The PDK used here is ASAP7 with modified .lib files: the timing, capacitance and power values were changed, while the .lef, .gds and wire RC files are unchanged. All results below are for the modified .lib, and differ from what the original PDK gives.

[src/rtl/pc_sequencer_if.sv]
// Request/status bundle between the fetch-stage control logic (master) and the
// program counter sequencer (slave).
interface pc_sequencer_if #(
  parameter int unsigned XLEN = 32
);
  logic            advance;
  logic            inc_half;
  logic            redirect;
  logic [XLEN-1:0] redirect_target;
  logic            trap;
  logic            mret;
  logic            trap_ack;
  logic [XLEN-1:0] pc;
  logic [XLEN-1:0] epc;
  logic            fault;
  logic [XLEN-1:0] fault_addr;
  logic            busy_fault;

  modport master (
    output advance, inc_half, redirect, redirect_target, trap, mret, trap_ack,
    input  pc, epc, fault, fault_addr, busy_fault
  );

  modport slave (
    input  advance, inc_half, redirect, redirect_target, trap, mret, trap_ack,
    output pc, epc, fault, fault_addr, busy_fault
  );
endinterface

[src/rtl/pc_sequencer.sv]
// Fetch-stage program counter with trap entry/return and misaligned-target fault capture.
// Define C_EXT_EN for 2-byte alignment and half-word (+2) sequential advance.
module pc_sequencer #(
  parameter int unsigned     XLEN         = 32,
  parameter logic [XLEN-1:0] RESET_VECTOR = '0,
  parameter logic [XLEN-1:0] TRAP_VECTOR  = XLEN'(32'h10)
) (
  input  logic          clk,
  input  logic          reset,
  pc_sequencer_if.slave bus
);

  typedef enum logic {
    RUN,
    FAULT
  } state_e;

`ifdef C_EXT_EN
  localparam logic [XLEN-1:0] ALIGN_MASK = XLEN'(1);
`else
  localparam logic [XLEN-1:0] ALIGN_MASK = XLEN'(3);
`endif

  // Misaligned vectors would fault forever, so reject them when the design is built.
  generate
    if ((RESET_VECTOR & ALIGN_MASK) != '0) begin : gBadResetVector
      $error("pc_sequencer: RESET_VECTOR is misaligned");
    end
    if ((TRAP_VECTOR & ALIGN_MASK) != '0) begin : gBadTrapVector
      $error("pc_sequencer: TRAP_VECTOR is misaligned");
    end
  endgenerate

  state_e          state_q, state_d;
  logic [XLEN-1:0] pc_q, pc_d;
  logic [XLEN-1:0] epc_q, epc_d;
  logic [XLEN-1:0] faultAddr_q, faultAddr_d;
  logic [XLEN-1:0] candidate;
  logic [XLEN-1:0] step;

`ifdef C_EXT_EN
  assign step = bus.inc_half ? XLEN'(2) : XLEN'(4);
`else
  logic unusedIncHalf;
  assign unusedIncHalf = bus.inc_half;
  assign step          = XLEN'(4);
`endif

  always_ff @(posedge clk) begin
    if (reset) begin
      state_q     <= RUN;
      pc_q        <= RESET_VECTOR;
      epc_q       <= '0;
      faultAddr_q <= '0;
    end else begin
      state_q     <= state_d;
      pc_q        <= pc_d;
      epc_q       <= epc_d;
      faultAddr_q <= faultAddr_d;
    end
  end

  // Trap beats every transfer, so a trap masks a misaligned redirect in the same cycle.
  always_comb begin
    state_d     = state_q;
    pc_d        = pc_q;
    epc_d       = epc_q;
    faultAddr_d = faultAddr_q;
    candidate   = bus.mret ? epc_q : bus.redirect_target;

    case (state_q)
      RUN: begin
        if (bus.trap) begin
          epc_d = pc_q;
          pc_d  = TRAP_VECTOR;
        end else if (bus.mret || bus.redirect) begin
          if ((candidate & ALIGN_MASK) != '0) begin
            epc_d       = pc_q;
            faultAddr_d = candidate;
            state_d     = FAULT;
          end else begin
            pc_d = candidate;
          end
        end else if (bus.advance) begin
          pc_d = pc_q + step;
        end
      end
      FAULT: begin
        if (bus.trap_ack) begin
          pc_d    = TRAP_VECTOR;
          state_d = RUN;
        end
      end
      default: state_d = RUN;
    endcase
  end

  assign bus.pc         = pc_q;
  assign bus.epc        = epc_q;
  assign bus.fault      = (state_q == FAULT);
  assign bus.busy_fault = (state_q == FAULT);
  assign bus.fault_addr = faultAddr_q;

endmodule

[src/flat_wrapper.sv]
// flat-port wrapper written by rule: the top's interface ports become plain ports
module pc_sequencer_flat 
#(
  parameter int unsigned     XLEN         = 32,
  parameter logic [XLEN-1:0] RESET_VECTOR = '0,
  parameter logic [XLEN-1:0] TRAP_VECTOR  = XLEN'(32'h10)
)
  (clk, reset, bus_advance, bus_inc_half, bus_redirect, bus_redirect_target, bus_trap, bus_mret, bus_trap_ack, bus_pc, bus_epc, bus_fault, bus_fault_addr, bus_busy_fault);
  pc_sequencer_if #(.XLEN(XLEN)) bus_i ();
  input  logic clk;
  input  logic reset;
  input wire logic [$bits(bus_i.advance)-1:0] bus_advance;
  input wire logic [$bits(bus_i.inc_half)-1:0] bus_inc_half;
  input wire logic [$bits(bus_i.redirect)-1:0] bus_redirect;
  input wire logic [$bits(bus_i.redirect_target)-1:0] bus_redirect_target;
  input wire logic [$bits(bus_i.trap)-1:0] bus_trap;
  input wire logic [$bits(bus_i.mret)-1:0] bus_mret;
  input wire logic [$bits(bus_i.trap_ack)-1:0] bus_trap_ack;
  output wire logic [$bits(bus_i.pc)-1:0] bus_pc;
  output wire logic [$bits(bus_i.epc)-1:0] bus_epc;
  output wire logic [$bits(bus_i.fault)-1:0] bus_fault;
  output wire logic [$bits(bus_i.fault_addr)-1:0] bus_fault_addr;
  output wire logic [$bits(bus_i.busy_fault)-1:0] bus_busy_fault;
  assign bus_i.advance = bus_advance;
  assign bus_i.inc_half = bus_inc_half;
  assign bus_i.redirect = bus_redirect;
  assign bus_i.redirect_target = bus_redirect_target;
  assign bus_i.trap = bus_trap;
  assign bus_i.mret = bus_mret;
  assign bus_i.trap_ack = bus_trap_ack;
  assign bus_pc = bus_i.pc;
  assign bus_epc = bus_i.epc;
  assign bus_fault = bus_i.fault;
  assign bus_fault_addr = bus_i.fault_addr;
  assign bus_busy_fault = bus_i.busy_fault;
  pc_sequencer #(.XLEN(XLEN), .RESET_VECTOR(RESET_VECTOR), .TRAP_VECTOR(TRAP_VECTOR)) u_core (.clk(clk), .reset(reset), .bus(bus_i));
endmodule
[config.mk]
export PLATFORM = asap7
export DESIGN_NAME = pc_sequencer_flat
export DESIGN_NICKNAME = d
export VERILOG_FILES = /design/src/rtl/pc_sequencer_if.sv /design/src/rtl/pc_sequencer.sv /design/src/flat_wrapper.sv
export SDC_FILE = /design/constraint.sdc
export NUM_CORES = 1
export LEC_CHECK = 0
export ABC_AREA = 1
export BUFFER_PORTS_ARGS = -buffer_cell BUFx2_ASAP7_75t_R
export CELL_PAD_IN_SITES_DETAIL_PLACEMENT = 1
export CELL_PAD_IN_SITES_GLOBAL_PLACEMENT = 2
export CORE_MARGIN = 1
export CORE_UTILIZATION = 34
export CORNER = TC
export DETAILED_ROUTE_END_ITERATION = 8
export PLACE_DENSITY_LB_ADDON = 0.1
export SLEW_MARGIN = 0
export SYNTH_ARGS = -nofsm -noshare
export SYNTH_HDL_FRONTEND = slang
export SYNTH_SLANG_ARGS = --single-unit
export TC_NLDM_LIB_FILES = /design/modified/asap7sc7p5t_AO_RVT_TT_nldm_211120.lib /design/modified/asap7sc7p5t_INVBUF_RVT_TT_nldm_220122.lib /design/modified/asap7sc7p5t_OA_RVT_TT_nldm_211120.lib /design/modified/asap7sc7p5t_SIMPLE_RVT_TT_nldm_211120.lib /design/modified/asap7sc7p5t_SEQ_RVT_TT_nldm_220123.lib
[constraint.sdc]
# times in ps, capacitances in fF
create_clock -name clk -period 355 [get_ports clk]
set_input_delay 53.25 -clock clk [delete_from_list [all_inputs] [get_ports clk]]
set_output_delay 53.25 -clock clk [all_outputs]
set_load 1 [all_outputs]
[asap7_excerpts/config.mk]
# Some lines of asap7/config.mk
# The design's config.mk overrides what is set with ?=.
export DONT_USE_CELLS          = *x1p*_ASAP7* *xp*_ASAP7*
export DONT_USE_CELLS          += SDF* ICG*
export IO_PLACER_H             ?= M4
export IO_PLACER_V             ?= M5
export MIN_ROUTING_LAYER       ?= M2
export MIN_CLK_ROUTING_LAYER   ?= M4
export MAX_ROUTING_LAYER       ?= M7
[asap7_excerpts/tech.lef]
# Some lines of asap7/lef/asap7_tech_1x_201209.lef
LAYER M2
  TYPE ROUTING ;
  DIRECTION HORIZONTAL ;
  WIDTH 0.018 ;
  PITCH 0.045 0.036 ;
END M2
LAYER M3
  TYPE ROUTING ;
  DIRECTION VERTICAL ;
  PITCH 0.036 ;
  WIDTH 0.018 ;
END M3
LAYER M4
  TYPE ROUTING ;
  DIRECTION HORIZONTAL ;
  PITCH 0.048 ;
  WIDTH 0.024 ;
END M4
LAYER M5
  TYPE ROUTING ;
  DIRECTION VERTICAL ;
  PITCH 0.048 ;
  WIDTH 0.024 ;
END M5
LAYER M6
  TYPE ROUTING ;
  DIRECTION HORIZONTAL ;
  PITCH 0.064 ;
  WIDTH 0.032 ;
END M6
LAYER M7
  TYPE ROUTING ;
  DIRECTION VERTICAL ;
  PITCH 0.064 ;
  WIDTH 0.032 ;
  TYPE ROUTING ;
  DIRECTION VERTICAL ;
END M7
# Some lines of asap7/lef/asap7sc7p5t_28_R_1x_220121a.lef
SITE asap7sc7p5t
  CLASS CORE ;
  SIZE 0.054 BY 0.270 ;
END asap7sc7p5t
[asap7_excerpts/setRC.tcl]
# Some lines of asap7/setRC.tcl
# Resistance in kohm and capacitance in fF, per um of wire. Final timing uses extracted values instead.
set_layer_rc -layer M2 -resistance 4.62311E-02 -capacitance 1.84542E-01
set_layer_rc -layer M3 -resistance 3.63251E-02 -capacitance 1.53955E-01
set_layer_rc -layer M4 -resistance 2.03083E-02 -capacitance 1.89434E-01
set_layer_rc -layer M5 -resistance 1.93005E-02 -capacitance 1.71593E-01
set_layer_rc -layer M6 -resistance 1.18619E-02 -capacitance 1.76146E-01
set_layer_rc -layer M7 -resistance 1.25311E-02 -capacitance 1.47030E-01
set_wire_rc -signal -resistance 3.23151E-02 -capacitance 1.73323E-01
set_wire_rc -clock -resistance 5.13971E-02 -capacitance 1.44549E-01
[asap7_excerpts/modified/cells.lib]
/* Modified .lib (not the original ASAP7 values) */
/* Excerpt of the modified library that the flow read. Cells: for some kinds of gate, the type with
   the most instances after synthesis of run 1. It also covers part of the worst setup path after
   layout of run 1. Delay tables are given for some arcs of that path, cut to the rows and columns
   near its slews and loads. Where several tables fit an arc's edges, the slowest sets its delay;
   tables that set no delay on this path are left out. Further tables are examples, with their first
   few index points only. Units and nominal conditions, the same in each file, are given once. Other
   cells, attributes and tables are omitted. */
/* /design/modified/asap7sc7p5t_AO_RVT_TT_nldm_211120.lib (modified) */
library (asap7sc7p5t_AO_RVT_TT_nldm_211120) {
  delay_model : table_lookup;
  capacitive_load_unit (1,ff);
  leakage_power_unit : "1pW";
  time_unit : "1ps";
  voltage_unit : "1V";
  nom_voltage : 0.7;
  lu_table_template (delay_template_7x7_x1) {
    variable_1 : input_net_transition;
    variable_2 : total_output_net_capacitance;
  }
  power_lut_template (power_template_7x7_x1) {
    variable_1 : input_transition_time;
    variable_2 : total_output_net_capacitance;
  }
  cell (AO21x1_ASAP7_75t_R) {
    area : 0.08748;
    pin (Y) {
      direction : output;
      function : "(A1 * A2) + (B)";
      max_capacitance : 46.08;
      timing () {
        related_pin : "A1";
        timing_sense : positive_unate;
        timing_type : combinational;
        cell_fall (delay_template_7x7_x1) {
          index_1 ("20, 40");
          index_2 ("0.72, 1.44, 2.88");
          values ( \
            "26.87, 30.2029, 36.002", \
            "32.9116, 36.358, 42.2358" \
          );
        }
      }
    }
    pin (A1) {
      direction : input;
      capacitance : 0.45038;
      rise_capacitance : 0.45038;
      fall_capacitance : 0.443458;
    }
    pin (A2) {
      direction : input;
      capacitance : 0.461716;
      rise_capacitance : 0.461716;
      fall_capacitance : 0.461384;
    }
    pin (B) {
      direction : input;
      capacitance : 0.462297;
      rise_capacitance : 0.457253;
      fall_capacitance : 0.462297;
    }
  }
  cell (AOI21x1_ASAP7_75t_R) {
    area : 0.11664;
    leakage_power () {
      value : 151.081;
    }
    pin (Y) {
      direction : output;
      function : "(!A1 * !B) + (!A2 * !B)";
      max_capacitance : 23.04;
      timing () {
        related_pin : "B";
        timing_sense : negative_unate;
        timing_type : combinational;
        when : "(A1 * !A2)";
        cell_fall (delay_template_7x7_x1) {
          index_1 ("20, 40");
          index_2 ("2.88, 5.76");
          values ( \
            "19.0475, 26.9652", \
            "25.4749, 34.9529" \
          );
        }
      }
      internal_power () {
        related_pin : "B";
        when : "(!A1 * !A2)";
        rise_power (power_template_7x7_x1) {
          index_1 ("5, 10, 20");
          index_2 ("0.36, 0.72, 1.44");
          values ( \
            "0.139511, 0.141682, 0.144331", \
            "0.136352, 0.139052, 0.141494", \
            "0.136208, 0.136174, 0.137022" \
          );
        }
      }
    }
    pin (A1) {
      direction : input;
      capacitance : 0.901141;
      rise_capacitance : 0.890052;
      fall_capacitance : 0.901141;
    }
    pin (A2) {
      direction : input;
      capacitance : 0.780264;
      rise_capacitance : 0.780264;
      fall_capacitance : 0.779597;
    }
    pin (B) {
      direction : input;
      capacitance : 0.91884;
      rise_capacitance : 0.91884;
      fall_capacitance : 0.917244;
    }
  }
}
/* /design/modified/asap7sc7p5t_INVBUF_RVT_TT_nldm_220122.lib (modified) */
library (asap7sc7p5t_INVBUF_RVT_TT_nldm_211120) {
  lu_table_template (delay_template_7x7_x1) {
    variable_1 : input_net_transition;
    variable_2 : total_output_net_capacitance;
  }
  cell (BUFx2_ASAP7_75t_R) {
    area : 0.0729;
    leakage_power () {
      value : 159.618;
    }
    pin (Y) {
      direction : output;
      function : "A";
      max_capacitance : 92.16;
    }
    pin (A) {
      direction : input;
      capacitance : 0.491537;
      rise_capacitance : 0.491537;
      fall_capacitance : 0.491492;
    }
  }
  cell (BUFx6f_ASAP7_75t_R) {
    area : 0.1458;
    pin (Y) {
      direction : output;
      function : "A";
      max_capacitance : 184.32;
      timing () {
        related_pin : "A";
        timing_sense : positive_unate;
        timing_type : combinational;
        cell_fall (delay_template_7x7_x1) {
          index_1 ("5, 10, 20");
          index_2 ("11.52, 23.04");
          values ( \
            "22.7387, 29.7183", \
            "24.6517, 31.6421", \
            "28.3366, 35.3103" \
          );
        }
      }
    }
    pin (A) {
      direction : input;
      capacitance : 1.10664;
      rise_capacitance : 1.10555;
      fall_capacitance : 1.10664;
    }
  }
  cell (INVx1_ASAP7_75t_R) {
    area : 0.04374;
    leakage_power () {
      value : 49.624;
    }
    pin (Y) {
      direction : output;
      function : "!A";
      max_capacitance : 46.08;
      timing () {
        related_pin : "A";
        timing_sense : negative_unate;
        timing_type : combinational;
        cell_rise (delay_template_7x7_x1) {
          index_1 ("5, 10, 20");
          index_2 ("0.72, 1.44, 2.88");
          values ( \
            "9.18651, 13.0889, 20.7154", \
            "11.5701, 15.4491, 23.0262", \
            "15.419, 20.3072, 28.1489" \
          );
        }
      }
    }
    pin (A) {
      direction : input;
      capacitance : 0.458747;
      rise_capacitance : 0.458747;
      fall_capacitance : 0.458539;
    }
  }
}
/* /design/modified/asap7sc7p5t_OA_RVT_TT_nldm_211120.lib (modified) */
library (asap7sc7p5t_OA_RVT_TT_nldm_211120) {
  lu_table_template (delay_template_7x7_x1) {
    variable_1 : input_net_transition;
    variable_2 : total_output_net_capacitance;
  }
  power_lut_template (power_template_7x7_x1) {
    variable_1 : input_transition_time;
    variable_2 : total_output_net_capacitance;
  }
  cell (OA21x2_ASAP7_75t_R) {
    area : 0.10206;
    leakage_power () {
      value : 142.258;
    }
    pin (Y) {
      direction : output;
      function : "(A1 * B) + (A2 * B)";
      max_capacitance : 92.16;
      timing () {
        related_pin : "A1";
        timing_sense : positive_unate;
        timing_type : combinational;
        cell_rise (delay_template_7x7_x1) {
          index_1 ("5, 10");
          index_2 ("1.44, 2.88, 5.76");
          values ( \
            "24.4005, 28.6667, 36.0715", \
            "26.1599, 30.4232, 37.8188" \
          );
        }
      }
      internal_power () {
        related_pin : "B";
        when : "(!A1 * A2)";
        rise_power (power_template_7x7_x1) {
          index_1 ("5, 10");
          index_2 ("1.44, 2.88, 5.76");
          values ( \
            "0.127008, 0.133145, 0.139372", \
            "0.1243, 0.130253, 0.136639" \
          );
        }
      }
    }
    pin (A1) {
      direction : input;
      capacitance : 0.471481;
      rise_capacitance : 0.465073;
      fall_capacitance : 0.471481;
    }
    pin (A2) {
      direction : input;
      capacitance : 0.497157;
      rise_capacitance : 0.496335;
      fall_capacitance : 0.497157;
    }
    pin (B) {
      direction : input;
      capacitance : 0.486756;
      rise_capacitance : 0.486756;
      fall_capacitance : 0.480344;
    }
  }
}
/* /design/modified/asap7sc7p5t_SIMPLE_RVT_TT_nldm_211120.lib (modified) */
library (asap7sc7p5t_SIMPLE_RVT_TT_nldm_211120) {
  lu_table_template (delay_template_7x7_x1) {
    variable_1 : input_net_transition;
    variable_2 : total_output_net_capacitance;
  }
  cell (AND2x2_ASAP7_75t_R) {
    area : 0.08748;
    leakage_power () {
      value : 122.825;
    }
    pin (Y) {
      direction : output;
      function : "(A * B)";
      max_capacitance : 92.16;
      timing () {
        related_pin : "A";
        timing_sense : positive_unate;
        timing_type : combinational;
        cell_rise (delay_template_7x7_x1) {
          index_1 ("5, 10");
          index_2 ("1.44, 2.88");
          values ( \
            "24.3308, 28.8174", \
            "25.8474, 30.3205" \
          );
        }
      }
    }
    pin (A) {
      direction : input;
      capacitance : 0.43016;
      rise_capacitance : 0.43016;
      fall_capacitance : 0.418392;
    }
    pin (B) {
      direction : input;
      capacitance : 0.468427;
      rise_capacitance : 0.468162;
      fall_capacitance : 0.468427;
    }
  }
  cell (NAND2x1_ASAP7_75t_R) {
    area : 0.08748;
    leakage_power () {
      value : 72.9884;
    }
    pin (Y) {
      direction : output;
      function : "(!A) + (!B)";
      max_capacitance : 46.08;
    }
    pin (A) {
      direction : input;
      capacitance : 0.841656;
      rise_capacitance : 0.841656;
      fall_capacitance : 0.810875;
    }
    pin (B) {
      direction : input;
      capacitance : 0.841781;
      rise_capacitance : 0.840517;
      fall_capacitance : 0.841781;
    }
  }
  cell (NAND2x2_ASAP7_75t_R) {
    area : 0.1458;
    pin (Y) {
      direction : output;
      function : "(!A) + (!B)";
      max_capacitance : 92.16;
      timing () {
        related_pin : "A";
        timing_sense : negative_unate;
        timing_type : combinational;
        cell_rise (delay_template_7x7_x1) {
          index_1 ("20, 40");
          index_2 ("2.88, 5.76, 11.52");
          values ( \
            "24.297, 31.8967, 46.8618", \
            "32.8684, 41.7119, 56.8344" \
          );
        }
      }
    }
    pin (A) {
      direction : input;
      capacitance : 1.63374;
      rise_capacitance : 1.63374;
      fall_capacitance : 1.57041;
    }
    pin (B) {
      direction : input;
      capacitance : 1.73359;
      rise_capacitance : 1.73242;
      fall_capacitance : 1.73359;
    }
  }
  cell (NOR2x1_ASAP7_75t_R) {
    area : 0.08748;
    leakage_power () {
      value : 77.9597;
    }
    pin (Y) {
      direction : output;
      function : "(!A * !B)";
      max_capacitance : 46.08;
      timing () {
        related_pin : "A";
        timing_sense : negative_unate;
        timing_type : combinational;
        cell_rise (delay_template_7x7_x1) {
          index_1 ("5, 10, 20");
          index_2 ("0.72, 1.44");
          values ( \
            "13.1046, 17.066", \
            "15.2276, 19.2204", \
            "18.5984, 23.0413" \
          );
        }
      }
    }
    pin (A) {
      direction : input;
      capacitance : 1.0314;
      rise_capacitance : 0.992655;
      fall_capacitance : 1.0314;
    }
    pin (B) {
      direction : input;
      capacitance : 1.0477;
      rise_capacitance : 1.0477;
      fall_capacitance : 1.04515;
    }
  }
  cell (OR2x2_ASAP7_75t_R) {
    area : 0.08748;
    leakage_power () {
      value : 177.219;
    }
    pin (Y) {
      direction : output;
      function : "(A) + (B)";
      max_capacitance : 92.16;
      timing () {
        related_pin : "B";
        timing_sense : positive_unate;
        timing_type : combinational;
        cell_rise (delay_template_7x7_x1) {
          index_1 ("40, 80");
          index_2 ("2.88, 5.76");
          values ( \
            "25.875, 30.8357", \
            "32.1618, 37.1709" \
          );
        }
      }
    }
    pin (A) {
      direction : input;
      capacitance : 0.385105;
      rise_capacitance : 0.376548;
      fall_capacitance : 0.385105;
    }
    pin (B) {
      direction : input;
      capacitance : 0.395781;
      rise_capacitance : 0.395781;
      fall_capacitance : 0.394865;
    }
  }
  cell (OR3x1_ASAP7_75t_R) {
    area : 0.08748;
    pin (Y) {
      direction : output;
      function : "(A) + (B) + (C)";
      max_capacitance : 46.08;
      timing () {
        related_pin : "A";
        timing_sense : positive_unate;
        timing_type : combinational;
        cell_fall (delay_template_7x7_x1) {
          index_1 ("20, 40");
          index_2 ("1.44, 2.88, 5.76");
          values ( \
            "26.9267, 31.7169, 40.0673", \
            "31.4249, 36.2669, 44.5947" \
          );
        }
      }
    }
    pin (A) {
      direction : input;
      capacitance : 0.449547;
      rise_capacitance : 0.449547;
      fall_capacitance : 0.447953;
    }
    pin (B) {
      direction : input;
      capacitance : 0.420327;
      rise_capacitance : 0.411725;
      fall_capacitance : 0.420327;
    }
    pin (C) {
      direction : input;
      capacitance : 0.420544;
      rise_capacitance : 0.411139;
      fall_capacitance : 0.420544;
    }
  }
  cell (XOR2x2_ASAP7_75t_R) {
    area : 0.16038;
    leakage_power () {
      value : 198.615;
    }
    pin (Y) {
      direction : output;
      function : "(A * !B) + (!A * B)";
      max_capacitance : 92.16;
      timing () {
        related_pin : "A";
        timing_sense : positive_unate;
        timing_type : combinational;
        when : "!B";
        cell_rise (delay_template_7x7_x1) {
          index_1 ("5, 10, 20");
          index_2 ("1.44, 2.88");
          values ( \
            "22.8453, 26.7198", \
            "24.0417, 27.9135", \
            "26.26, 30.1138" \
          );
        }
      }
    }
    pin (A) {
      direction : input;
      capacitance : 0.663003;
      rise_capacitance : 0.604186;
      fall_capacitance : 0.663003;
    }
    pin (B) {
      direction : input;
      capacitance : 0.699862;
      rise_capacitance : 0.699862;
      fall_capacitance : 0.694323;
    }
  }
}
/* /design/modified/asap7sc7p5t_SEQ_RVT_TT_nldm_220123.lib (modified) */
library (asap7sc7p5t_SEQ_RVT_TT_nldm_220123) {
  lu_table_template (delay_template_7x7) {
    variable_1 : input_net_transition;
    variable_2 : total_output_net_capacitance;
  }
  power_lut_template (passive_power_template_7x1) {
    variable_1 : input_transition_time;
  }
  cell (DFFHQNx1_ASAP7_75t_R) {
    area : 0.2916;
    leakage_power () {
      value : 358.39;
    }
    pin (QN) {
      direction : output;
      function : "IQN";
      max_capacitance : 46.08;
      timing () {
        related_pin : "CLK";
        timing_sense : non_unate;
        timing_type : rising_edge;
        cell_fall (delay_template_7x7) {
          index_1 ("20, 40");
          index_2 ("1.44, 2.88, 5.76, 11.52");
          values ( \
            "43.3987, 49.8844, 59.5796, 75.6739", \
            "47.7897, 54.274, 63.9709, 80.0771" \
          );
        }
      }
    }
    pin (CLK) {
      direction : input;
      capacitance : 0.41302;
      rise_capacitance : 0.412786;
      fall_capacitance : 0.41302;
      internal_power () {
        when : "(!D * !QN)";
        fall_power (passive_power_template_7x1) {
          index_1 ("5, 10, 20");
          values ( \
            "0.355779, 0.353651, 0.349994" \
          );
        }
      }
    }
    pin (D) {
      direction : input;
      capacitance : 0.486175;
      rise_capacitance : 0.486175;
      fall_capacitance : 0.483464;
    }
    ff (IQN,IQNN) {
      clocked_on : "CLK";
      next_state : "!D";
    }
  }
}
The following results are with the modified .lib, not the original.
# After elaboration in Yosys (flattened, before gate mapping)
# Cells that the tools add are included.
[word_totals]
in_bits = 40
elab_cells = 32
out_inout_bits = 98
register_bits = 97
[op_classes]
reduce_logical = 7
mux = 15
bitwise = 2
n_addsub = 1
n_eq_ne = 3
[op_table]
columns = ["operator", "n"]
rows = [
  ["32-bit 2-to-1 mux", 9],
  ["32-bit one-hot mux with 2 select lines", 1],
  ["32-bit by 3-bit adder with 32-bit output, second input constant", 1],
  ["32-bit nonzero test", 1],
  ["3-bit AND reduction", 2],
  ["1-bit 2-to-1 mux", 4],
  ["4-bit by 3-bit != test with 1-bit output, second input constant", 1],
  ["4-bit != test, second input constant", 1],
  ["4-bit AND reduction", 1],
  ["2-bit nonzero test", 2],
  ["2-bit != test, second input constant", 1],
  ["1-bit inverter", 2],
  ["1-bit one-hot mux with 2 select lines", 1],
  ["1-bit logical OR", 1],
]

# Depth between registers and ports, before layout
# Gate-level depths: netlist of run 1.
[depth]
ltp_word = 6
depth_mapped = 10
ltp_nobuf = 8

# Worst setup path after synthesis of run 1
# No wires, ideal clock.
[synth_timing]
path_kind = "input to register"
startpoint = "input port bus_trap"
endpoint = "register u_core.pc_q[2] (netlist: u_core.bus.pc[2])"
setup_slack_ps = 75.6
t_required_ps = 338.6
cell_stages = 9
arrival_ps = 263.1
setup_ps = 16.4
n_path_buf = 2
cell_sequence = "INVx1 NAND2x2 OR2x2 BUFx6f OAI21x1 NOR2x2 BUFx6f AO21x1 AOI21x1"
[synth_between]
elab_chain_cells = 2
word_cells_on_any_way = 5
classes_between = "eq/ne (2); mux (2); reduce/logical (1)"
[synth_lines]
columns = ["element", "line", "source"]
rows = [
  ["start, declared", "flat_wrapper.sv:16", "input wire logic [$bits(bus_i.trap)-1:0] bus_trap;"],
  ["4-bit != test (no line) (tied with other cells)", "n/a", ""],
  ["3-bit AND reduction (no line) / 32-bit one-hot mux with 2 select lines (equally long branches)", "n/a", ""],
  ["end signal, assigned", "pc_sequencer.sv:57", "pc_q <= pc_d;"],
  ["end, declared", "pc_sequencer.sv:35", "logic [XLEN-1:0] pc_q, pc_d;"],
]
# Parallel ways exist; a longest one is shown, timed or not.
# A chain may end at the register's enable or synchronous reset.

# Worst setup path in the final report of run 1
[layout_timing]
startpoint = "register u_core.state_q (netlist: u_core.bus.busy_fault)"
endpoint = "register u_core.pc_q[8] (netlist: u_core.bus.pc[8])"
[layout_between]
elab_chain_cells = 3
word_cells_on_any_way = 6
classes_between = "eq/ne (3); mux (1); bitwise (1); reduce/logical (1)"
[layout_lines]
columns = ["element", "line", "source"]
rows = [
  ["start, declared", "pc_sequencer.sv:34", "state_e state_q, state_d;"],
  ["start signal, assigned", "pc_sequencer.sv:56", "state_q <= state_d;"],
  ["1-bit inverter (no line)", "n/a", ""],
  ["4-bit != test (no line) / 4-bit by 3-bit != test with 1-bit output (equally long branches)", "n/a", ""],
  ["3-bit AND reduction (no line)", "n/a", ""],
]
# Parallel ways exist; a longest one is shown, timed or not.

# Use of the excerpt's cells after synthesis of run 1
[synth_cell_usage]
columns = ["cell", "n", "area_um2"]
rows = [
  ["INVx1", 126, 5.511],
  ["AOI21x1", 107, 12.480],
  ["DFFHQNx1", 97, 28.285],
  ["AO21x1", 71, 6.211],
  ["OA21x2", 58, 5.919],
  ["NAND2x1", 41, 3.587],
  ["OR2x2", 39, 3.412],
  ["NOR2x1", 36, 3.149],
  ["BUFx2", 36, 2.624],
  ["OR3x1", 35, 3.062],
  ["AND2x2", 8, 0.700],
  ["XOR2x2", 4, 0.642],
  ["BUFx6f", 4, 0.583],
  ["NAND2x2", 1, 0.146],
  ["types not in the excerpt (10)", 63, 7.042],
  ["all cells", 726, 83.354],
]

# Worst setup path after layout of run 1, arc by arc
# With extracted wires. A load is pins plus wire; the timer also models wire resistance, so a delay can differ from the table's value at that load.
[layout_path_start]
path_kind = "register to register"
launch_clk_at_ps = 67.4
[layout_path_arcs]
columns = ["cell", "arc", "edges", "wire_delay_in_ps", "input_slew_ps", "load_cap_fF", "arc_delay_ps", "out_arrival_ps"]
rows = [
  ["DFFHQNx1", "CLK -> QN", "rise -> fall", 0.0, 29.4, 4.36, 56.7, 124.1],
  ["NAND2x2", "A -> Y", "fall -> rise", 0.5, 36.4, 5.81, 39.9, 164.5],
  ["OR2x2", "B -> Y", "rise -> rise", 0.2, 47.7, 4.93, 30.4, 195.1],
  ["AOI21x1", "B -> Y", "rise -> fall", 0.6, 22.5, 4.04, 22.9, 218.6],
  ["OR3x1", "A -> Y", "fall -> fall", 0.7, 39.0, 2.01, 33.0, 252.2],
  ["BUFx6f", "A -> Y", "fall -> fall", 0.3, 17.6, 19.84, 29.7, 282.2],
  ["AO21x1", "A1 -> Y", "fall -> fall", 6.1, 36.7, 1.04, 33.4, 321.7],
  ["AOI21x1", "B -> Y", "fall -> rise", 0.1, 16.2, 0.58, 14.3, 336.2],
]
[layout_path_end]
arrival_ps = 336.2
t_required_ps = 413.6
setup_slack_ps = 77.3

The following results are with the modified .lib, not the original.
==> results of run 1 <==
[kinds of logic (layout without fill, tap and decap cells)]
logic type	after synthesis	after routing	synth area share (%)
buffers and inverters	175	299	11.3
flip-flops	97	97	33.9
AND/OR/NAND/NOR	179	179	19.2
AO/OA/AOI/OAI	270	270	34.6
XOR/XNOR	5	5	0.962
[state kept, by name, summed over array words and instances (netlist names)]
signal                 flops
u_core.bus.epc            32
u_core.bus.pc             32
u_core.bus.busy_fault      1
u_core.bus.fault_addr     32
[per-stage QoR]
stage / hold WS (ps) / instance area, µm² / total power, W / worst slack, ps
floorplan: 40.6 / 83.4 / 0.000393 / 75.6
global placement: 41.8 / 94.7 / 0.000448 / 15.2
detailed placement: 42.2 / 94.7 / 0.000451 / 10.1
CTS: 26.1 / 97.0 / 0.000602 / 77.4
global route: 27.9 / 97.0 / 0.000626 / 63.7
finish: 29.2 / 97.0 / 0.000595 / 77.3
[metal layers]
layer  global-route usage, %  share of wire (%)  vias to the layer above
M4                      2.06                5.9                       93
M1                         -                  -                     2586
M7                         0                  0                        -
M6                         0                  0                        0
M5                      2.40                3.5                        0
M3                      16.3                 43                      287
M2                      23.8                 47                     3611
[worst min-delay path: cells and delay by family]
kind / cells / cell delay (ps)
AO/OA/AOI/OAI: 3 / 43
buffers and inverters: 1 / 16
[power groups by stage]
| stage | Combinational, W | Sequential (W) | Clock, W |
|---|---|---|---|
| global route | 0.000199 | 0.000258 | 0.000169 |
| detailed placement | 0.000187 | 0.000264 | 0 |
| finish | 0.000184 | 0.000255 | 0.000156 |
| floorplan | 0.000135 | 0.000258 | 0 |
| CTS | 0.000187 | 0.000255 | 0.000160 |
| global placement | 0.000185 | 0.000264 | 0 |
[final timing paths]
check	startpoint	slack, ps	cells after the start	to
hold / removal	bus_redirect_target[3]	29	4	u_core.bus.fault_addr[3]$_SDFFE_PP0P_
hold reg to reg	u_core.bus.fault_addr[24]$_SDFFE_PP0P_	41	1	u_core.bus.fault_addr[24]$_SDFFE_PP0P_
setup / recovery	u_core.bus.busy_fault$_SDFF_PP0_	77	7	u_core.bus.pc[8]$_SDFFE_PP0P_
setup reg to reg	u_core.bus.busy_fault$_SDFF_PP0_	77	7	u_core.bus.pc[8]$_SDFFE_PP0P_
[cell type report]
| cell class | instances | area share (%) |
|---|---|---|
| flip-flops and latches | 97 | 29.2 |
| multi-input cells | 454 | 47.1 |
| clock buffers | 9 | 0.947 |
| well taps | 114 | 3.43 |
| clock inverters | 7 | 1.46 |
| repair buffers | 154 | 12.1 |
| inverters | 129 | 5.86 |
[synth_stat cells]
library cell,count
OAI21x1,28
BUFx6f,4
OR3x1,35
INVx1,126
BUFx2,36
INVx2,3
DFFHQNx1,97
OAI22x1,2
OR2x2,39
NOR2x1,36
OA21x2,58
NAND2x1,41
AND2x2,8
AO21x1,71
AOI211x1,2
NAND2x2,1
AOI22x1,2
BUFx3,6
XOR2x2,4
XNOR2x2,1
OR4x1,14
NOR2x2,2
AND3x1,3
AOI21x1,107
==> results.md, run 1 <==
* Reg area at 28.3 µm²
* Setup CP Type: flip-flop to flip-flop
* Tightest Pin Transition at 166 ps
* First-pass GRT wire length at about 3.5 mm
* Fraction of layout cells with a size suffix above 1 at 33.6%
* CP required at approximately 410 ps
* Hold Buf Count CTS at 0
* Filler instances at around 1,600
* Cell count after synthesis at about 730
* Library cells used by synthesis at 24
* Power per Cell Area at just over 6000 nW/µm²
* Utilization after layout at a little over 40%
* Post-route DRC at 0
* Max clock buf depth at 2
* Pre-antenna DRT Iters at 3
* Most frequent cells in the layout: 135 x BUFx2, 126 x INVx1, 107 x AOI21x1, 97 x DFFHQNx1, 71 x AO21x1
* M3 Wirelength at 1.00 mm
* CP Max Fanout at 25
* Core ar. at 240 µm²
* Final antenna-violating net count at 0
* Post-Syn Area per Cell at 0.115 µm²
* Fin. Hold Viols at 0
* Nets at about 890
* Starting density of the core at 34.7%
* RePlAce Congestion at 0.560
* Die X at 17.7 µm
* Yosys warns at 1
* Delay-heaviest family, CP: simple AND/OR/NAND/NOR gates
* Max-cap viol count at 0
* RSZ-0062 raised after global routing: false
* Slew HR at 48.0%
* Setup_tns at 0 ps
* # rows at 57
* Leak pwr at 97.9 nW
* Multi-input logic area at 45.7 µm²
* Postcts setup bufs at 0
* Wire length on M2 at 1.09 mm
* Placed Cells at ~950
* Area added between synthesis and finish at 16.4%
* Slew Limit Fails at 0
* Total gr overflow at 0
* CTS tree: built
* Final Routed Wirelength at roughly 2.3 mm
* Slowest-stage cell, CP: DFFHQNx1
* WL M4 at 137 µm
* Vias at around 6,600
* Final Non-Filler Cells at 964
* Die area at between 300 and 400 µm²
* Crit end category: flip-flop
* Clock power frac at 26.2%
* Maximum number of pins on one net before global-route repair at 89
* Post-synthesis sequential area ratio at 33.9%
* #FFs+latches synth at 97
* Yosys top cell by area: DFFHQNx1
* Comb power frac at 30.9%
* I/O Buffers at 136
* Hpwl dp at approximately 1.8 mm
* Diode count at 0
* Vias/cell at slightly below 7
* CTS Root Cell: BUFx4
* Most used cell, CP: AOI21x1
* Outcome: finished, final reports clean
* WL/cell at 2.40 µm
* Area share of the largest cell type after synthesis at between 30 and 40%
* Max Clock Skew at roughly 5.6 ps
* Type of origin of the critical path: flip-flop
* Synthesized net count at around 770
* Worst skew pair latency at 70 ps
* Final cycle utilization of the critical path at approximately 78%
* Hold Crit Class: input port to flip-flop
* # IOs at between 100 and 150
* Final Setup Violations at 0
* CTS sink count at 97
* Clock slew at reported path FFs at 33 ps
* Fin crit period at 278 ps
* Arrival @ worst endpoint at 336 ps
* Peak Freq at 3600 MHz
* Peak VDD IR at ~1500 µV
* Pint at about 0.00033 W
* Synth Cell Area at 83.4 µm²
* Vias in the first global route at 6,284
* Overall Global Routing Usage at a little under a tenth
* Buf/Inv on CP at 1
* Sw power at 0.000265 W
* Area contributors post-synth: DFFHQNx1 34%, AOI21x1 15%, AO21x1 7.5%
* Num CTS Buffers at 9
* Critical Path, Cell by Cell: NAND2x2 -> OR2x2 -> AOI21x1 -> OR3x1 -> BUFx6f -> AO21x1 -> AOI21x1
* Commonest non-fill, non-tap cell in the layout: BUFx2
* CTS H-tree depth at 3
* Worst path max stage delay at ~57 ps
* Post-CTS sizing at 0
* Die height at 17.7 µm
* Initial DRC Count at 101
* Sw frac at 44.6%
* Sequential Power Share at 42.9%
Note: power is estimated with default switching activity, not from simulation.
==> run 2: changes to the inputs <==
==> constraint.sdc (replaced) <==
# times in ps, capacitances in fF
create_clock -name clk -period 290 [get_ports clk]
set_input_delay 43.5 -clock clk [delete_from_list [all_inputs] [get_ports clk]]
set_output_delay 43.5 -clock clk [all_outputs]
set_load 1 [all_outputs]
The following results are with the modified .lib, not the original.
==> run 2 against run 1 <==
Net effect:
- final cell count is 0.62% higher
- fmax is 7.0% higher
- critical path depth is 1 higher
- setup slack worse by 47 ps
- clock power is 6% higher
- clock skew is 1.2 ps lower
- sequential power is 22% higher
- critical path type unchanged
- non-clock buffer count is 7 higher
- first-iteration DRC count is 16% lower
- largest power group unchanged
- wire length is 0.39% lower
- sequential cell count stayed put
- global-route usage is 0.14 points lower
==> results.md, run 2 (synthesis results as in run 1) <==
* Most frequent cells in the layout: 135 x BUFx2, 129 x INVx1, 107 x AOI21x1, 97 x DFFHQNx1, 71 x AO21x1 (was 135 x BUFx2, 126 x INVx1, 107 x AOI21x1, 97 x DFFHQNx1, 71 x AO21x1)
* CP required at 354 ps (was 414 ps)
* Hpwl dp at 1.83 mm (was 1.80 mm)
* Delay-heaviest family, CP: buffers and inverters (was simple AND/OR/NAND/NOR gates)
* Type of origin of the critical path: flip-flop (unchanged)
* Nets at 892 (was 885)
* Slew HR at 70.6% (was 48.0%)
* Core ar. at 240 µm² (unchanged)
* Filler instances at 1,598 (was 1,626)
* Final cycle utilization of the critical path at 89.5% (was 78.2%)
* RSZ-0062 raised after global routing: false (unchanged)
* Arrival @ worst endpoint at 323 ps (was 336 ps)
* Tightest Pin Transition at 94.2 ps (was 166 ps)
* Max Clock Skew at 4.44 ps (was 5.63 ps)
* Commonest non-fill, non-tap cell in the layout: BUFx2 (unchanged)
* Total gr overflow at 0 (unchanged)
* Diode count at 0 (unchanged)
* CTS sink count at 97 (unchanged)
* CP Max Fanout at 16 (was 25)
* Postcts setup bufs at 0 (unchanged)
* Leak pwr at 99.7 nW (was 97.9 nW)
* Overall Global Routing Usage at 8.93% (was 9.07%)
* Worst skew pair latency at 68 ps (was 70 ps)
* Sw frac at 42.9% (was 44.6%)
* Die X at 17.7 µm (unchanged)
* Critical Path, Cell by Cell: NOR2x1 -> INVx1 -> OAI21x1 -> NOR2x2 -> BUFx6f -> OAI21x1 -> INVx1 -> AOI21x1 (was NAND2x2 -> OR2x2 -> AOI21x1 -> OR3x1 -> BUFx6f -> AO21x1 -> AOI21x1)
* Hold Crit Class: input port to flip-flop (unchanged)
* M3 Wirelength at 993 µm (was 1.00 mm)
* Fraction of layout cells with a size suffix above 1 at 33.8% (was 33.6%)
* Slew Limit Fails at 0 (unchanged)
* Buf/Inv on CP at 3 (was 1)
* Peak VDD IR at 2020 µV (was 1540 µV)
* Clock slew at reported path FFs at 28 ps (was 33 ps)
* Outcome: finished, final reports clean (unchanged)
* Max clock buf depth at 2 (unchanged)
* Clock power frac at 23.5% (was 26.2%)
* Pre-antenna DRT Iters at 3 (unchanged)
* # rows at 57 (unchanged)
* Starting density of the core at 34.7% (unchanged)
* Slowest-stage cell, CP: DFFHQNx1 (unchanged)
* CTS tree: built (unchanged)
* Hold Buf Count CTS at 0 (unchanged)
* Vias in the first global route at 6,233 (was 6,284)
* Hold Path Stages at 4 (unchanged)
* Fin crit period at 260 ps (was 278 ps)
* Setup CP Type: flip-flop to flip-flop (unchanged)
* Post-CTS sizing at 0 (unchanged)
* WL/cell at 2.37 µm (was 2.40 µm)
* Crit end category: flip-flop (unchanged)
* Die area at 312 µm² (unchanged)
* # IOs at 138 (unchanged)
* Top Metal Used: M5 (unchanged)
* Pre-CTS WS at -4.48 ps (was 10.1 ps)
* CTS Root Cell: BUFx4 (unchanged)
* Die height at 17.7 µm (unchanged)
* Final Routed Wirelength at 2.30 mm (was 2.31 mm)
* Sequential Power Share at 44.2% (was 42.9%)
* R2R depth at 8 (was 7)
* Final antenna-violating net count at 0 (unchanged)
* Fin worst setup slack at 30.5 ps (was 77.3 ps)
* Area added between synthesis and finish at 16.7% (was 16.4%)
* Reg2reg setup slack at 30 ps (was 77 ps)
* Vias at 6,618 (was 6,577)
* RePlAce Congestion at 0.549 (was 0.560)
* Power per Cell Area at 7270 nW/µm² (was 6130 nW/µm²)
* Pint at 0.000404 W (was 0.000330 W)
* CP Depth at 8 (was 7)
* Comb power frac at 32.3% (was 30.9%)
* Final hold slack at 22.4 ps (was 29.2 ps)
* Maximum number of pins on one net before global-route repair at 37 (was 89)
* Initial DRC Count at 85 (was 101)
* Worst path max stage delay at 58 ps (was 57 ps)
* Num CTS Buffers at 9 (unchanged)
* Post-route DRC at 0 (unchanged)
* Fin. Hold Viols at 0 (unchanged)
* WL M4 at 145 µm (was 137 µm)
* Max-cap viol count at 0 (unchanged)
* Wire length on M2 at 1.08 mm (was 1.09 mm)
* Sw power at 0.000303 W (was 0.000265 W)
* Peak Freq at 3850 MHz (was 3600 MHz)
* I/O Buffers at 136 (unchanged)
* CTS H-tree depth at 3 (unchanged)
* Final Setup Violations at 0 (unchanged)
* Utilization after layout at 40.5% (was 40.4%)
* First-pass GRT wire length at 3.43 mm (was 3.49 mm)
* Vias/cell at 6.82 (about the same)
-- run 2: cell types whose count changed in the layout (fill, tap and decap cells not counted) --
cell,before,now
BUFx3,15,13
INVx1,126,129
INVx6,2,0
INVx4,1,0
CKINVDCx6p67,1,0
CKINVDCx8,2,0
BUFx8,0,1
BUFx6f,4,13
INVx5,1,2
-- run 2: worst min-delay path, stage by stage --
cell	delay [ps]
BUFx2	16
NOR2x1	10
AO21x1	22
AOI21x1	11
-- run 2: metal layers --
layer	GRT usage, %	vias to the layer above
M6	0	0
M1	-	2599
M5	2.31	0
M4	2.14	95
M3	16.0	286
M7	0	-
M2	23.4	3638
-- run 2: power by group through the flow --
stage	Clock, W	Sequential [W]	Combinational [W]
final	0.000166	0.000312	0.000228
after global placement	0	0.000323	0.000230
after floorplan	0	0.000316	0.000165
after detailed placement	0	0.000323	0.000232
after global routing	0.000180	0.000316	0.000246
after CTS	0.000170	0.000313	0.000233
-- run 2: worst paths after layout --
| kind | startpoint | endpoint |
|---|---|---|
| setup reg to reg | u_core.bus.busy_fault$_SDFF_PP0_ | u_core.bus.pc[22]$_SDFFE_PP0P_ |
| setup / recovery | u_core.bus.busy_fault$_SDFF_PP0_ | u_core.bus.pc[22]$_SDFFE_PP0P_ |
| hold reg to reg | u_core.bus.fault_addr[5]$_SDFFE_PP0P_ | u_core.bus.fault_addr[5]$_SDFFE_PP0P_ |
| hold / removal | bus_redirect_target[30] | u_core.bus.fault_addr[30]$_SDFFE_PP0P_ |
-- run 2: cell type report --
cell class / instances / area (µm²) / area share (%)
inverter: 129 / 5.69 / 5.85
clock buffer: 10 / 1.09 / 1.12
timing repair buffer: 161 / 12.9 / 13.2
sequential: 97 / 28.3 / 29.1
tap: 114 / 3.32 / 3.42
clock inverter: 5 / 0.335 / 0.345
multi-input combinational: 454 / 45.7 / 46.9
-- run 2: through the flow --
step                std cells  TNS [ps]  total power (W)  cell area, µm²
floorplan                 726         0         0.000481            83.4
global placement          955     -6.25         0.000553            95.8
detailed placement        955     -15.3         0.000556            95.8
CTS                       970         0         0.000715            97.2
global route              970         0         0.000742            97.2
finish                    970         0         0.000707            97.2
==> run 3: changes to the inputs <==
--- a/config.mk
+++ b/config.mk
@@ -14,6 +14,7 @@
 export CORNER = TC
 export DETAILED_ROUTE_END_ITERATION = 8
 export PLACE_DENSITY_LB_ADDON = 0.1
+export RECOVER_POWER = 100
 export SLEW_MARGIN = 0
 export SYNTH_ARGS = -nofsm -noshare
 export SYNTH_HDL_FRONTEND = slang
The following results are with the modified .lib, not the original.
==> run 3 against run 2 <==
Net effect:
- sequential power is essentially flat
- setup slack lost 7.2 ps
- first-iteration DRC count grew 1.2%
- highest routed layer unchanged
==> results.md, run 3 (synthesis results as in run 1) <==
* Slew HR at 67.7% (was 70.6%)
* Reg2reg start: u_core.bus.epc[0]$_SDFFE_PP0P_ (was u_core.bus.busy_fault$_SDFF_PP0_)
* CTS Root Cell: BUFx4 (unchanged)
* Maximum number of pins on one net before global-route repair at 37 (unchanged)
* Hpwl dp at 1.83 mm (unchanged)
* Final Setup Violations at 0 (unchanged)
* Core ar. at 240 µm² (unchanged)
* RSZ-0062 raised after global routing: false (unchanged)
* Type of origin of the critical path: flip-flop (unchanged)
* Die area at 312 µm² (unchanged)
* CP required at 347 ps (was 354 ps)
* Final cycle utilization of the critical path at 92.0% (was 89.5%)
* Post-route DRC at 0 (unchanged)
* Vias at 6,625 (was 6,618)
* Commonest non-fill, non-tap cell in the layout: BUFx2 (unchanged)
* Most frequent cells in the layout: 139 x BUFx2, 131 x INVx1, 107 x AOI21x1, 97 x DFFHQNx1, 71 x AO21x1 (was 135 x BUFx2, 129 x INVx1, 107 x AOI21x1, 97 x DFFHQNx1, 71 x AO21x1)
* Final hold slack at 22.4 ps (about the same)
* Clock slew at reported path FFs at 28 ps (about the same)
* Leak pwr at 98.9 nW (was 99.7 nW)
* Vias/cell at 6.83 (was 6.82)
* Initial DRC Count at 86 (was 85)
* CP Max Fanout at 36 (was 16)
* Setup CP Type: flip-flop to flip-flop (unchanged)
* Tightest Pin Transition at 103 ps (was 94.2 ps)
* Diode count at 0 (unchanged)
* # rows at 57 (unchanged)
* Fraction of layout cells with a size suffix above 1 at 33.5% (was 33.8%)
* Setup_tns at 0 ps (unchanged)
* Final antenna-violating net count at 0 (unchanged)
* Hold Crit Class: input port to flip-flop (unchanged)
* R2R depth at 7 (was 8)
* M3 Wirelength at 993 µm (unchanged)
* Area added between synthesis and finish at 16.4% (was 16.7%)
* Power per Cell Area at 7280 nW/µm² (was 7270 nW/µm²)
* Postcts setup bufs at 0 (unchanged)
* Peak VDD IR at 2030 µV (was 2020 µV)
* Pre-antenna DRT Iters at 3 (unchanged)
* Nets at 892 (unchanged)
* Hold Buf Count CTS at 0 (unchanged)
* Wire length on M2 at 1.08 mm (about the same)
* Crit end category: flip-flop (unchanged)
* Die height at 17.7 µm (unchanged)
* WL M4 at 144 µm (was 145 µm)
* Slew Limit Fails at 0 (unchanged)
* Peak Freq at 3750 MHz (was 3850 MHz)
* Filler instances at 1,602 (was 1,598)
* Outcome: finished, final reports clean (unchanged)
* Worst skew pair latency at 68 ps (about the same)
* Total gr overflow at 0 (unchanged)
* CTS tree: built (unchanged)
* Hold Path Stages at 4 (unchanged)
* Arrival @ worst endpoint at 324 ps (was 323 ps)
* Fin crit period at 267 ps (was 260 ps)
* CTS sink count at 97 (unchanged)
* Vias in the first global route at 6,233 (unchanged)
* Die X at 17.7 µm (unchanged)
* Min-Delay Startpoint: bus_redirect_target[30] (unchanged)
* Num CTS Buffers at 9 (unchanged)
* Fin. Hold Viols at 0 (unchanged)
* Max clock buf depth at 2 (unchanged)
* CTS H-tree depth at 3 (unchanged)
* WL/cell at 2.38 µm (was 2.37 µm)
* Post-CTS sizing at 0 (unchanged)
* RePlAce Congestion at 0.549 (unchanged)
* Max-cap viol count at 0 (unchanged)
* Max Clock Skew at 4.44 ps (about the same)
* Top Metal Used: M5 (unchanged)
* Starting density of the core at 34.7% (unchanged)
* Overall Global Routing Usage at 8.93% (unchanged)
* I/O Buffers at 136 (unchanged)
* First-pass GRT wire length at 3.43 mm (unchanged)
* Final Routed Wirelength at 2.30 mm (about the same)
* # IOs at 138 (unchanged)
* Critical Path Source: u_core.bus.epc[0]$_SDFFE_PP0P_ (was u_core.bus.busy_fault$_SDFF_PP0_)
run 3: where the power goes:
part	leakage [nW]	internal, W	total [W]	switching [W]
clock	1.86	0.0000408	0.000166	0.000126
sequential	34.0	0.000279	0.000312	0.0000330
combinational	63.1	0.0000827	0.000227	0.000144
total	98.9	0.000403	0.000706	0.000303
run 3: cell type report:
cell class                      count  area, µm²  share of cell area (%)
Multi-Input combinational cell    454       45.7                    47.1
Sequential cell                    97       28.3                    29.2
Timing Repair Buffer              161       12.6                    13.0
Inverter                          129       5.66                    5.83
Tap cell                          114       3.32                    3.43
Clock buffer                       10       1.09                    1.13
Clock inverter                      5      0.335                   0.346
run 3: layer usage:
| layer | GRT usage (%) | up-vias |
|---|---|---|
| M7 | 0 | - |
| M6 | 0 | 0 |
| M5 | 2.31 | 0 |
| M4 | 2.14 | 95 |
| M3 | 16.0 | 291 |
| M2 | 23.4 | 3640 |
| M1 | - | 2599 |
run 3: final timing paths:
kind                                                 end  slack [ps]
setup / recovery         u_core.bus.epc[27]$_SDFFE_PP0P_          23
hold reg to reg    u_core.bus.fault_addr[5]$_SDFFE_PP0P_          41
hold / removal    u_core.bus.fault_addr[30]$_SDFFE_PP0P_          22
setup reg to reg         u_core.bus.epc[27]$_SDFFE_PP0P_          23
run 3: stage by stage:
stage          utilization, %  instance area, µm²  instances  setup slack [ps]  total power [W]
6_report                 40.4                97.0        970              23.3         0.000706
3_5_place_dp             39.9                95.8        955             -4.48         0.000556
3_3_place_gp             39.9                95.8        955             -1.91         0.000553
5_1_grt                  40.4                97.0        970              8.03         0.000741
4_1_cts                  40.5                97.2        970              29.8         0.000715
2_1_floorplan               -                83.4        726              20.3         0.000481
run 3: critical path: stages, from the launching register on:
cell and delay, ps:
DFFHQNx1 50, NAND2x1 29, AOI22x1 22, OAI21x1 20, NAND2x1 19, BUFx3 50
AOI21x1 25, OA21x2 28
